**src/rtl/matmul_pkg.sv**
```systemverilog
// Shared definitions for the matrix-multiply engine: default sizes, width
// helpers and the run-state encoding used by the operate-signals FSM.
package matmul_pkg;

  localparam int DEF_DIM    = 3;
  localparam int DEF_DATA_W = 8;

  // Accumulator wide enough for DIM products of two full-scale operands
  function automatic int acc_width(input int dim, input int data_w);
    return 2 * data_w + $clog2(dim);
  endfunction

  function automatic int addr_width(input int dim);
    return $clog2(dim * dim);
  endfunction

  function automatic int idx_width(input int dim);
    return $clog2(dim);
  endfunction

  localparam logic [0:0] ST_IDLE = 1'b0;
  localparam logic [0:0] ST_RUN  = 1'b1;

endpackage

```
**src/rtl/matmul_idx_counter.sv**
```systemverilog
// Nested k/j/i loop counter: k is innermost, i outermost. Wraps fully to zero
// after the last (i,j,k) so the next run starts clean even without a clear.
module matmul_idx_counter #(
  parameter int DIM   = 3,
  parameter int IDX_W = 2
) (
  input  logic             i_clk,
  input  logic             i_rst,
  input  logic             i_clr,
  input  logic             i_step,
  output logic [IDX_W-1:0] o_i,
  output logic [IDX_W-1:0] o_j,
  output logic [IDX_W-1:0] o_k,
  output logic             o_last_k,
  output logic             o_last_all
);

  localparam logic [IDX_W-1:0] LAST = IDX_W'(DIM - 1);

  logic [IDX_W-1:0] r_i, r_j, r_k;

  // Advance k, carrying into j then i
  always_ff @(posedge i_clk) begin
    if (!i_rst || i_clr) begin
      r_i <= '0;
      r_j <= '0;
      r_k <= '0;
    end else if (i_step) begin
      if (r_k != LAST) begin
        r_k <= r_k + 1'b1;
      end else begin
        r_k <= '0;
        if (r_j != LAST) begin
          r_j <= r_j + 1'b1;
        end else begin
          r_j <= '0;
          r_i <= (r_i == LAST) ? '0 : r_i + 1'b1;
        end
      end
    end
  end

  assign o_i        = r_i;
  assign o_j        = r_j;
  assign o_k        = r_k;
  assign o_last_k   = (r_k == LAST);
  assign o_last_all = (r_k == LAST) && (r_j == LAST) && (r_i == LAST);

endmodule

```
**src/rtl/matmul_addr_accum.sv**
```systemverilog
// Address generation and multiply-accumulate stage of the matrix-multiply
// engine. Steps (i,j,k), drives A/B read addresses and writes each finished
// dot product into C.
module matmul_addr_accum
  import matmul_pkg::*;
#(
  parameter int DIM    = DEF_DIM,
  parameter int DATA_W = DEF_DATA_W,
  parameter int ACC_W  = acc_width(DIM, DATA_W),
  parameter int ADDR_W = addr_width(DIM)
) (
  input  logic              i_clk,
  input  logic              i_rst,
  input  logic              i_start,
  input  logic              i_signalGenAddr,
  input  logic              i_signalAcum,
  input  logic [DATA_W-1:0] i_dataA,
  input  logic [DATA_W-1:0] i_dataB,
  output logic [ADDR_W-1:0] o_addrA,
  output logic [ADDR_W-1:0] o_addrB,
  output logic [ADDR_W-1:0] o_addrC,
  output logic [ACC_W-1:0]  o_dataC,
  output logic              o_weC,
  output logic              o_busy,
  output logic              o_done
);

  localparam int IDX_W = idx_width(DIM);

  logic [0:0]        r_state;
  logic [ACC_W-1:0]  r_acc;
  logic [ADDR_W-1:0] r_addr_a, r_addr_b, r_addr_c;
  logic [ACC_W-1:0]  r_data_c;
  logic              r_we_c, r_done;

  logic [IDX_W-1:0]    w_i, w_j, w_k;
  logic                w_last_k, w_last_all;
  logic                w_run, w_gen, w_acum;
  logic [2*DATA_W-1:0] w_prod;
  logic [ACC_W-1:0]    w_sum;
  logic [ADDR_W-1:0]   w_addr_a, w_addr_b, w_addr_c;

  // A start in RUN takes priority over both strobes in the same cycle
  assign w_run  = (r_state == ST_RUN);
  assign w_gen  = w_run && !i_start && i_signalGenAddr;
  assign w_acum = w_run && !i_start && i_signalAcum;

  assign w_prod   = i_dataA * i_dataB;
  assign w_sum    = (w_k == '0) ? ACC_W'(w_prod) : r_acc + ACC_W'(w_prod);
  assign w_addr_a = ADDR_W'(w_i) * ADDR_W'(DIM) + ADDR_W'(w_k);
  assign w_addr_b = ADDR_W'(w_k) * ADDR_W'(DIM) + ADDR_W'(w_j);
  assign w_addr_c = ADDR_W'(w_i) * ADDR_W'(DIM) + ADDR_W'(w_j);

  matmul_idx_counter #(
    .DIM   (DIM),
    .IDX_W (IDX_W)
  ) u_idx (
    .i_clk      (i_clk),
    .i_rst      (i_rst),
    .i_clr      (i_start),
    .i_step     (w_acum),
    .o_i        (w_i),
    .o_j        (w_j),
    .o_k        (w_k),
    .o_last_k   (w_last_k),
    .o_last_all (w_last_all)
  );

  // Run state, address registers, accumulator and C write port
  always_ff @(posedge i_clk) begin
    if (!i_rst) begin
      r_state  <= ST_IDLE;
      r_acc    <= '0;
      r_addr_a <= '0;
      r_addr_b <= '0;
      r_addr_c <= '0;
      r_data_c <= '0;
      r_we_c   <= 1'b0;
      r_done   <= 1'b0;
    end else begin
      r_we_c <= 1'b0;
      r_done <= 1'b0;
      if (i_start) begin
        // Fresh start or restart: partial sum is dropped without a write
        r_state <= ST_RUN;
        r_acc   <= '0;
      end else begin
        if (w_gen) begin
          r_addr_a <= w_addr_a;
          r_addr_b <= w_addr_b;
        end
        if (w_acum) begin
          if (!w_last_k) begin
            r_acc <= w_sum;
          end else begin
            r_data_c <= w_sum;
            r_addr_c <= w_addr_c;
            r_we_c   <= 1'b1;
            r_acc    <= '0;
            if (w_last_all) begin
              r_done  <= 1'b1;
              r_state <= ST_IDLE;
            end
          end
        end
      end
    end
  end

  assign o_addrA = r_addr_a;
  assign o_addrB = r_addr_b;
  assign o_addrC = r_addr_c;
  assign o_dataC = r_data_c;
  assign o_weC   = r_we_c;
  assign o_busy  = w_run;
  assign o_done  = r_done;

endmodule

```
**config.mk**
```make
export PLATFORM = asap7
export DESIGN_NAME = matmul_addr_accum
export DESIGN_NICKNAME = d
export VERILOG_FILES = /design/src/rtl/matmul_pkg.sv /design/src/rtl/matmul_idx_counter.sv /design/src/rtl/matmul_addr_accum.sv
export SDC_FILE = /design/constraint.sdc
export NUM_CORES = 1
export LEC_CHECK = 0
export BUFFER_PORTS_ARGS = -buffer_cell BUFx2_ASAP7_75t_R
export CORE_MARGIN = 1
export CORE_UTILIZATION = 62
export CORNER = WC
export CTS_BUF_LIST = BUFx4_ASAP7_75t_R BUFx8_ASAP7_75t_R
export DETAILED_ROUTE_END_ITERATION = 6
export GPL_ROUTABILITY_DRIVEN = 0
export PLACE_DENSITY = 0.82
export SLEW_MARGIN = 20
export SYNTH_ARGS = -nofsm -noshare
export SYNTH_HDL_FRONTEND = slang
export SYNTH_HIERARCHICAL = 1
export SYNTH_MINIMUM_KEEP_SIZE = 0
export SYNTH_SLANG_ARGS = --single-unit
```
**constraint.sdc**
```tcl
# times in ps, capacitances in fF
create_clock -name i_clk -period 1450 [get_ports i_clk]
set_input_delay 145 -clock i_clk [delete_from_list [all_inputs] [get_ports i_clk]]
set_output_delay 145 -clock i_clk [all_outputs]
set_load 0.5 [all_outputs]
```
==> results of run 1 <==
==> flip-flops by register name (all words and copies together), names as in the netlist <==
register and flops:
o_dataC 18, o_addrC 4, o_addrB 4, o_weC 1, o_addrA 4, u_idx/o_j 2
o_busy 1, u_idx/o_i 2, r_acc 18, u_idx/o_k 2, o_done 1
==> cell type report <==
type	count	area share, %
Tap cell	84	2.80
Multi-Input combinational cell	462	64.6
Clock buffer	12	1.57
Clock inverter	3	0.217
Timing Repair Buffer	61	5.26
Inverter	128	6.53
Sequential cell	57	19.0
==> worst max-delay path by stage <==
stage | cells after the start | start | endpoint
3_3_place_gp | 24 | i_dataA[1] | o_dataC[16]
4_1_cts | 24 | i_dataA[1] | r_acc[16]
5_1_grt | 24 | i_dataA[1] | o_dataC[16]
2_1_floorplan | 25 | i_dataA[1] | r_acc[14]
6_report | 24 | i_dataA[1] | r_acc[16]
3_5_place_dp | 24 | i_dataA[1] | r_acc[16]
==> routing by layer <==
layer,up-vias,wire [µm],GRT usage [%],share of wire (%)
M1,2194,-,-,-
M2,3082,521,21.2,37
M3,262,742,21.3,53
M4,45,100,2.08,7.1
M5,0,40,2.91,2.8
M6,0,0,0,0
M7,-,0,0,0
==> power groups by stage <==
stage / logic [µW] / clock network (µW) / registers [µW]
5_1_grt: 132 / 28.1 / 38.2
2_1_floorplan: 115 / 0 / 39.5
6_report: 126 / 26.6 / 38.2
3_3_place_gp: 122 / 0 / 39.5
3_5_place_dp: 125 / 0 / 39.6
4_1_cts: 125 / 26.7 / 38.2
==> cells in the final DEF (no fill, tap or decap), drive strengths merged, types with 6 or more instances in the layout <==
master / n
XOR2: 17
INV: 131
AO221: 7
AND3: 21
OR3: 8
AND2: 91
AO22: 8
FA: 42
NAND2: 25
BUF: 73
OA211: 20
NOR2: 27
MAJ: 20
AO32: 6
AO21: 21
AOI21: 7
XNOR2: 43
DFFHQN: 57
OAI22: 27
OR2: 13
OA21: 22
AND4: 7
==> kinds of logic after synthesis <==
| logic type | after synthesis | share of synthesized area [%] |
|---|---|---|
| flops | 57 | 20.2 |
| buf+inv | 173 | 11.4 |
| fa+ha+maj | 62 | 13.6 |
| compound gates | 134 | 20.1 |
| simple gates | 206 | 23.0 |
| xor+xnor | 60 | 11.8 |
==> per-stage QoR <==
step	instances	utilization, %	hold slack [ps]	area (µm²)	power, µW
final	807	67.0	77.3	87.4	191
after global routing	807	67.0	78.3	87.4	198
after CTS	801	66.5	78.3	86.8	190
after detailed placement	786	65.3	78.2	85.2	164
after global placement	786	65.3	77.2	85.2	162
after floorplan	692	-	74.6	82.4	155
==> impl_metrics.py, run 1 <==
metrics = {
    "layout": {
        "layout-drive-gt1-share_pct": 42.7,
        "final_nets": 782,
        "multi_input_area_um2": 56.4,
        "fillers": 677,
        "area_growth_pct": 5.98,
        "register_area_um2": 16.6,
        "diodes": 0,
    },
    "sta": {
        "grt_setup_unrepaired": "no",
        "setup_ws_ps": 119,
        "worst_pin_slew_ps": 240,
        "clock_skew_ps": 6.63,
        "max_freq_mhz": 751,
        "final.period_utilization_pct": 91.8,
        "slew_headroom_pct": 25.0,
        "drv_slew": 0,
        "hold_viol_final": 0,
        "fin_tns_setup_ps": 0,
        "setup_violations": 0,
        "period_needed_ps": 1331,
    },
    "placed_design": {
        "numPortBuffers": 53,
        "pre_cts_slack_ps": 23.7,
        "dp_hpwl_um": 1130,
    },
    "worst_setup_path": {
        "path_cells": "BUFx2 -> AND2x2 -> AND3x1 -> FAx1 -> XOR2x2 -> FAx1 -> INVx1 -> FAx1 -> INVx1 -> FAx1 -> INVx1 -> FAx1 -> FAx1 -> INVx1 -> FAx1 -> OA33x2 -> AO32x1 -> MAJx2 -> MAJx2 -> MAJx2 -> MAJx2 -> OA211x2 -> OA21x2 -> AO221x1",
        "crit_path_max_incr_delay_ps": 110,
        "required_ps": 1531,
        "arrival_ps": 1412,
        "r2r_slack_ps": 428,
        "endpoint_kind": "register",
        "timing.rr.start": "r_acc[0]",
        "worstPathMaxFanout": 11,
        "cp-start-kind": "input pin",
        "r2r_cells": 23,
        "r2r_end": "r_acc[16]",
        "crit_top_cell": "FAx1",
        "crit_family": "adder cells",
        "crit_slowest_cell": "FAx1",
        "worstSetupPathType": "in2reg",
        "critPathBufInv": 5,
    },
    "floorplan": {
        "io_pins": 54,
        "initial_core_util_pct": 63.2,
        "die_x_um": 13.5,
        "fp-row-count": 42,
        "die_area_um2": 183,
        "die_h_um": 13.5,
        "coreArea_um2": 130,
    },
    "power_and_ir_drop": {
        "power_frac_comb_pct": 66.0,
        "p_seq_share_pct": 20.0,
        "p_switching_uw": 77.7,
        "power_density_mw_per_mm2": 2180,
        "p_sw_share_pct": 40.7,
        "clockPowerShare_pct": 14.0,
        "p_int_uw": 112,
        "p_leak_uw": 1.09,
        "irDropWorstVdd_uv": 723,
    },
    "clock_network": {
        "postCtsSetupRepairBufs": 0,
        "post_cts_resized": 0,
        "cts.sinks": 57,
        "h-tree-depth": 3,
        "cts_made_buffers": 9,
        "clock_latency_ps": 90,
        "cts_root_buffer": "BUFx4",
        "tritoncts": "done",
        "hold_buffers": 0,
        "clkTransAtPathRegs_ps": 29,
        "clock_path_buffers": 2,
    },
    "drt": {
        "drt.antenna.violating_nets": 0,
        "vias_per_cell": 6.92,
        "vias": 5583,
        "route.detailed.drc": 0,
        "firstDrtPassIters": 5,
        "drtIter0Drc": 144,
        "wl_per_cell_um": 1.74,
        "drt-total-wl_um": 1410,
    },
    "global_routing": {
        "grt_max_degree": 29,
        "grtUsageTotal_pct": 9.82,
        "grt_overflow": 0,
        "grt_pass1_wl_um": 2380,
        "grt_pass1_vias": 5397,
    },
    "run": {
        "cap_viol_max_count": 0,
    },
    "hold_path": {
        "hold_depth": 1,
        "hold_end": "o_dataC[8]",
        "hold_class": "reg2reg",
        "hold_start": "o_dataC[8]",
    },
    "logic_synthesis": {
        "ys_types": 44,
        "netlist_instances": 692,
        "ys_seq_elements": 57,
        "yosys_warnings": 33,
        "netlist.area_leader.share_pct": 20.2,
        "synth_area_um2": 82.4,
        "synth_nets": 755,
        "synthFlopType": "DFFHQNx1",
        "ys_seq_area_share_pct": 20.2,
        "synth_top_area_cell": "DFFHQNx1",
        "synth_most_common_cell": "INVx1",
        "avgSynthCellArea_um2": 0.119,
        "yosys-top-cells-count": "126 x INVx1, 90 x AND2x2, 57 x DFFHQNx1",
        "ys_async_sr_fraction_pct": 0,
        "post_synth_main_area_contributors": "DFFHQNx1 20%, FAx1 10%, AND2x2 9.6%",
    },
    "status": {
        "status": "complete, no violations",
    },
}
No activity file was read; power rests on OpenSTA's default activity.
==> inputs of run 2 (changes only) <==
--- a/config.mk
+++ b/config.mk
@@ -7,12 +7,12 @@
 export LEC_CHECK = 0
 export BUFFER_PORTS_ARGS = -buffer_cell BUFx2_ASAP7_75t_R
 export CORE_MARGIN = 1
-export CORE_UTILIZATION = 62
+export CORE_UTILIZATION = 40
 export CORNER = WC
 export CTS_BUF_LIST = BUFx4_ASAP7_75t_R BUFx8_ASAP7_75t_R
 export DETAILED_ROUTE_END_ITERATION = 6
 export GPL_ROUTABILITY_DRIVEN = 0
-export PLACE_DENSITY = 0.82
+export PLACE_DENSITY = 0.57
 export SLEW_MARGIN = 20
 export SYNTH_ARGS = -nofsm -noshare
 export SYNTH_HDL_FRONTEND = slang
==> impl_metrics.py, run 2 (synthesis gave the netlist of run 1 again) <==
metrics = {
    "worst_setup_path": {
        "timing.rr.start": "r_acc[0]",
        "cp-start-kind": "input pin",
        "r2r_slack_ps": 414,
        "r2r_end": "r_acc[16]",
        "path_cells": "BUFx2 -> AND2x2 -> AND3x1 -> FAx1 -> XOR2x2 -> FAx1 -> INVx1 -> FAx1 -> FAx1 -> INVx1 -> FAx1 -> INVx1 -> FAx1 -> INVx1 -> FAx1 -> OA33x2 -> AO32x1 -> MAJx2 -> MAJx2 -> MAJx2 -> MAJx2 -> OA211x2 -> OA21x2 -> AO221x1",
        "critPathBufInv": 5,
        "worstSetupPathType": "in2reg",
        "worstPathMaxFanout": 11,
        "crit_path_max_incr_delay_ps": 128,
        "crit_family": "adder cells",
        "required_ps": 1534,
        "r2r_cells": 23,
        "crit_slowest_cell": "FAx1",
        "arrival_ps": 1425,
        "crit_top_cell": "FAx1",
        "endpoint_kind": "register",
    },
    "layout": {
        "stdcell_count": 831,
        "layout-drive-gt1-share_pct": 43.1,
        "final_cell_mix": "125 x INVx1, 90 x AND2x2, 60 x BUFx2, 57 x DFFHQNx1, 42 x FAx1",
        "final_nets": 785,
        "mostFrequentLayoutCell": "INVx1",
        "diodes": 0,
        "fillers": 1047,
        "area_growth_pct": 6.92,
    },
    "drt": {
        "drt.antenna.violating_nets": 0,
        "vias_per_cell": 6.72,
        "vias": 5585,
        "drtIter0Drc": 102,
        "drt-total-wl_um": 1520,
        "wl_per_cell_um": 1.82,
        "firstDrtPassIters": 4,
        "route.detailed.drc": 0,
    },
    "run": {
        "cap_viol_max_count": 0,
    },
    "sta": {
        "max_freq_mhz": 746,
        "clock_skew_ps": 5.27,
        "fin_tns_setup_ps": 0,
        "worst_pin_slew_ps": 243,
        "final.period_utilization_pct": 92.5,
        "setup_violations": 0,
        "grt_setup_unrepaired": "no",
        "drv_slew": 0,
        "hold_viol_final": 0,
        "slew_headroom_pct": 24.2,
        "period_needed_ps": 1341,
    },
    "floorplan": {
        "initial_core_util_pct": 41.0,
        "fp-row-count": 52,
        "die_h_um": 16.4,
        "die_area_um2": 267,
        "die_x_um": 16.4,
        "io_pins": 54,
        "coreArea_um2": 201,
    },
    "power_and_ir_drop": {
        "irDropWorstVdd_uv": 815,
        "p_leak_uw": 1.09,
        "power_density_mw_per_mm2": 2150,
    },
    "hold_path": {
        "hold_class": "reg2reg",
        "hold_start": "o_dataC[8]",
        "hold_end": "o_dataC[8]",
        "hold_depth": 1,
    },
    "clock_network": {
        "clock_path_buffers": 2,
        "tritoncts": "done",
        "clock_latency_ps": 90,
        "postCtsSetupRepairBufs": 0,
        "hold_buffers": 0,
        "post_cts_resized": 0,
        "cts_made_buffers": 9,
        "cts_root_buffer": "BUFx4",
        "clkTransAtPathRegs_ps": 32,
        "h-tree-depth": 3,
        "cts.sinks": 57,
    },
    "placed_design": {
        "place_inst": 813,
        "dp_hpwl_um": 1230,
        "numPortBuffers": 53,
    },
    "global_routing": {
        "grt_overflow": 0,
        "grt_max_degree": 29,
        "grt_pass1_wl_um": 2500,
        "grtUsageTotal_pct": 7.08,
        "grt_pass1_vias": 5319,
    },
    "status": {
        "status": "complete, no violations",
    },
}
-- run 2: final cells by class --
| class | count | area, µm² | area share [%] |
|---|---|---|---|
| repair buffers | 64 | 4.84 | 5.49 |
| clock inverters | 5 | 0.379 | 0.430 |
| clock buffers | 11 | 1.12 | 1.27 |
| inverters | 128 | 5.70 | 6.47 |
| flip-flops and latches | 57 | 16.6 | 18.9 |
| well taps | 104 | 3.03 | 3.44 |
| multi-input cells | 462 | 56.4 | 64.0 |
-- run 2: worst max path at each step --
| stage | startpoint | endpoint | slack [ps] | cells after the start |
|---|---|---|---|---|
| 2_1_floorplan | i_dataA[1] | r_acc[14] | 85 | 25 |
| 3_5_place_dp | i_dataA[1] | r_acc[16] | 14 | 24 |
| 4_1_cts | i_dataA[1] | r_acc[16] | 112 | 24 |
| 3_3_place_gp | i_dataA[1] | o_dataC[16] | 38 | 24 |
| 5_1_grt | i_dataA[1] | r_acc[16] | 70 | 24 |
| 6_report | i_dataA[1] | r_acc[16] | 109 | 24 |
-- run 2: stage by stage --
stage | area, µm² | power, µW | setup WS (ps) | hold slack (ps) | util (%)
6_report | 88.1 | 189 | 109 | 76.9 | 43.9
5_1_grt | 88.1 | 197 | 70.3 | 80.3 | 43.9
4_1_cts | 87.9 | 190 | 112 | 78.0 | 43.8
3_5_place_dp | 86.4 | 165 | 13.9 | 77.7 | 43.0
3_3_place_gp | 86.2 | 164 | 38.0 | 77.3 | 42.9
2_1_floorplan | 82.4 | 155 | 84.7 | 74.6 | -
-- run 2: worst reg2reg max path: stages (launching register included) --
cell      delay, ps
DFFHQNx1         85
INVx1            31
AND2x2           42
FAx1             42
FAx1             39
INVx1            30
FAx1             32
INVx1            28
FAx1             28
INVx1            35
FAx1             34
INVx1            33
FAx1             42
INVx1            36
FAx1             47
OA33x2           69
AO32x1           53
MAJx2            48
MAJx2            46
MAJx2            44
MAJx2            45
OA211x2          61
OA21x2           40
AO221x1          46
-- run 2: per-layer routing --
| metal | vias to the layer above | global-route usage [%] | routed length, µm |
|---|---|---|---|
| M1 | 2198 | - | - |
| M2 | 3131 | 16.6 | 619 |
| M3 | 229 | 14.6 | 768 |
| M4 | 27 | 1.56 | 97 |
| M5 | 0 | 1.61 | 30 |
| M6 | 0 | 0 | 0 |
| M7 | - | 0 | 0 |
-- run 2: report_power, final --
part	internal (µW)	switching [µW]
clock	11.7	14.1
combinational	60.3	63.9
sequential	37.5	0.545
total	110	78.6
==> inputs of run 3 (changes only) <==
--- a/config.mk
+++ b/config.mk
@@ -6,12 +6,12 @@
 export NUM_CORES = 1
 export LEC_CHECK = 0
 export BUFFER_PORTS_ARGS = -buffer_cell BUFx2_ASAP7_75t_R
-export CORE_MARGIN = 1
 export CORE_UTILIZATION = 40
 export CORNER = WC
 export CTS_BUF_LIST = BUFx4_ASAP7_75t_R BUFx8_ASAP7_75t_R
 export DETAILED_ROUTE_END_ITERATION = 6
 export GPL_ROUTABILITY_DRIVEN = 0
+export MAX_ROUTING_LAYER = M5
 export PLACE_DENSITY = 0.57
 export SLEW_MARGIN = 20
 export SYNTH_ARGS = -nofsm -noshare
==> impl_metrics.py, run 3 (synthesis gave the netlist of run 1 again) <==
metrics = {
    "sta": {
        "max_freq_mhz": 747,
        "drv_slew": 0,
        "worst_pin_slew_ps": 234,
        "fin_tns_setup_ps": 0,
        "clock_skew_ps": 5.62,
        "slew_headroom_pct": 26.9,
        "setup_violations": 0,
        "final.period_utilization_pct": 92.4,
        "grt_setup_unrepaired": "no",
        "setup_ws_ps": 111,
        "period_needed_ps": 1339,
        "hold_viol_final": 0,
    },
    "layout": {
        "mostFrequentLayoutCell": "INVx1",
        "area_growth_pct": 6.88,
        "final_nets": 785,
        "final_cell_mix": "125 x INVx1, 90 x AND2x2, 60 x BUFx2, 57 x DFFHQNx1, 42 x FAx1",
        "diodes": 0,
        "fin_area_um2": 88.1,
        "final_util_pct": 43.9,
        "layout-drive-gt1-share_pct": 42.9,
        "fillers": 1024,
    },
    "placed_design": {
        "numPortBuffers": 53,
        "placed_area_um2": 86.4,
        "dp_hpwl_um": 1230,
        "pre_cts_slack_ps": 8.21,
    },
    "worst_setup_path": {
        "crit_slowest_cell": "FAx1",
        "cp-start-kind": "input pin",
        "r2r_slack_ps": 421,
        "r2r_end": "r_acc[16]",
        "arrival_ps": 1420,
        "crit_path_max_incr_delay_ps": 127,
        "timing.rr.start": "r_acc[0]",
        "crit_family": "adder cells",
        "path_cells": "BUFx2 -> AND2x2 -> AND3x1 -> FAx1 -> XOR2x2 -> FAx1 -> INVx1 -> FAx1 -> FAx1 -> INVx1 -> FAx1 -> INVx1 -> FAx1 -> INVx1 -> FAx1 -> OA33x2 -> AO32x1 -> MAJx2 -> MAJx2 -> MAJx2 -> MAJx2 -> OA211x2 -> OA21x2 -> AO221x1",
        "worstSetupPathType": "in2reg",
        "required_ps": 1531,
        "r2r_cells": 23,
        "worstPathMaxFanout": 11,
        "crit_top_cell": "FAx1",
        "critPathBufInv": 5,
        "endpoint_kind": "register",
    },
    "global_routing": {
        "grt_pass1_wl_um": 2520,
        "grtUsageTotal_pct": 9.29,
        "grt_pass1_vias": 5351,
        "grt_max_degree": 29,
        "grt_overflow": 0,
    },
    "floorplan": {
        "coreArea_um2": 201,
        "die_x_um": 16.4,
        "die_area_um2": 267,
        "io_pins": 54,
        "fp-row-count": 52,
        "initial_core_util_pct": 41.0,
        "die_h_um": 16.4,
    },
    "hold_path": {
        "hold_class": "reg2reg",
        "hold_end": "o_dataC[1]",
        "hold_depth": 1,
        "hold_start": "o_dataC[1]",
    },
    "clock_network": {
        "cts_made_buffers": 9,
        "tritoncts": "done",
        "post_cts_resized": 0,
        "clock_latency_ps": 89,
        "clock_path_buffers": 2,
        "cts_root_buffer": "BUFx4",
        "h-tree-depth": 3,
        "hold_buffers": 0,
        "postCtsSetupRepairBufs": 0,
        "clkTransAtPathRegs_ps": 29,
        "cts.sinks": 57,
    },
    "status": {
        "status": "complete, no violations",
    },
    "run": {
        "cap_viol_max_count": 0,
    },
    "drt": {
        "route.detailed.drc": 0,
        "drt-total-wl_um": 1510,
        "vias_per_cell": 6.68,
        "drtIter0Drc": 124,
        "vias": 5537,
        "firstDrtPassIters": 3,
        "drt.antenna.violating_nets": 0,
        "wl_per_cell_um": 1.82,
    },
    "power_and_ir_drop": {
        "irDropWorstVdd_uv": 762,
        "power_density_mw_per_mm2": 2140,
        "p_leak_uw": 1.09,
    },
}
run 3: changes by cell type in the layout (fill, tap and decap cells not counted), sizes merged:
cell  before  now
INV      133  131
run 3: routing by layer:
metal	up-vias	share of wire [%]	global-route usage, %	routed length, µm
M5	0	2.0	1.59	30
M3	214	50	14.6	760
M1	2198	-	-	-
M4	29	5.3	1.33	80
M6	0	0	-	0
M2	3096	42	17.0	639
M7	-	0	-	0
run 3: layout make-up:
type | count | area (µm²) | area share [%]
clock buffer | 11 | 1.27 | 1.44
clock inverter | 3 | 0.204 | 0.232
inverter | 128 | 5.70 | 6.47
multi-input combinational | 462 | 56.4 | 64.1
sequential | 57 | 16.6 | 18.9
tap | 104 | 3.03 | 3.44
timing repair buffer | 64 | 4.84 | 5.49
run 3: worst reg2reg max path, stage delays in order (launching register included):
cell and delay, ps:
DFFHQNx1 84, INVx1 29, AND2x2 40, FAx1 42, FAx1 39, INVx1 29, FAx1 29, INVx1 28
FAx1 29, INVx1 33, FAx1 32, INVx1 34, FAx1 42, INVx1 36, FAx1 47, OA33x2 69
AO32x1 53, MAJx2 48, MAJx2 47, MAJx2 44, MAJx2 45, OA211x2 61, OA21x2 39, AO221x1 46
run 3: worst max-delay path by stage:
stage | from | endpoint | slack (ps) | depth (start not counted)
floorplan | i_dataA[1] | r_acc[14] | 85 | 25
global placement | i_dataA[1] | o_dataC[16] | 38 | 24
detailed placement | i_dataA[1] | r_acc[16] | 8 | 24
CTS | i_dataA[1] | r_acc[16] | 105 | 24
global route | i_dataA[1] | r_acc[16] | 57 | 24
finish | i_dataA[1] | r_acc[16] | 111 | 24
run 3: metrics by stage:
step / instances / power (µW) / hold slack, ps
after global routing: 829 / 197 / 80.3
after CTS: 827 / 190 / 78.3
after floorplan: 692 / 155 / 74.6
final: 829 / 189 / 76.9
after detailed placement: 813 / 165 / 78.1
after global placement: 811 / 164 / 77.3
run 3: report_power, final:
group | internal [µW] | switching, µW
registers | 37.5 | 0.546
clock network | 12.9 | 12.8
logic | 60.3 | 63.7
total | 111 | 77.0
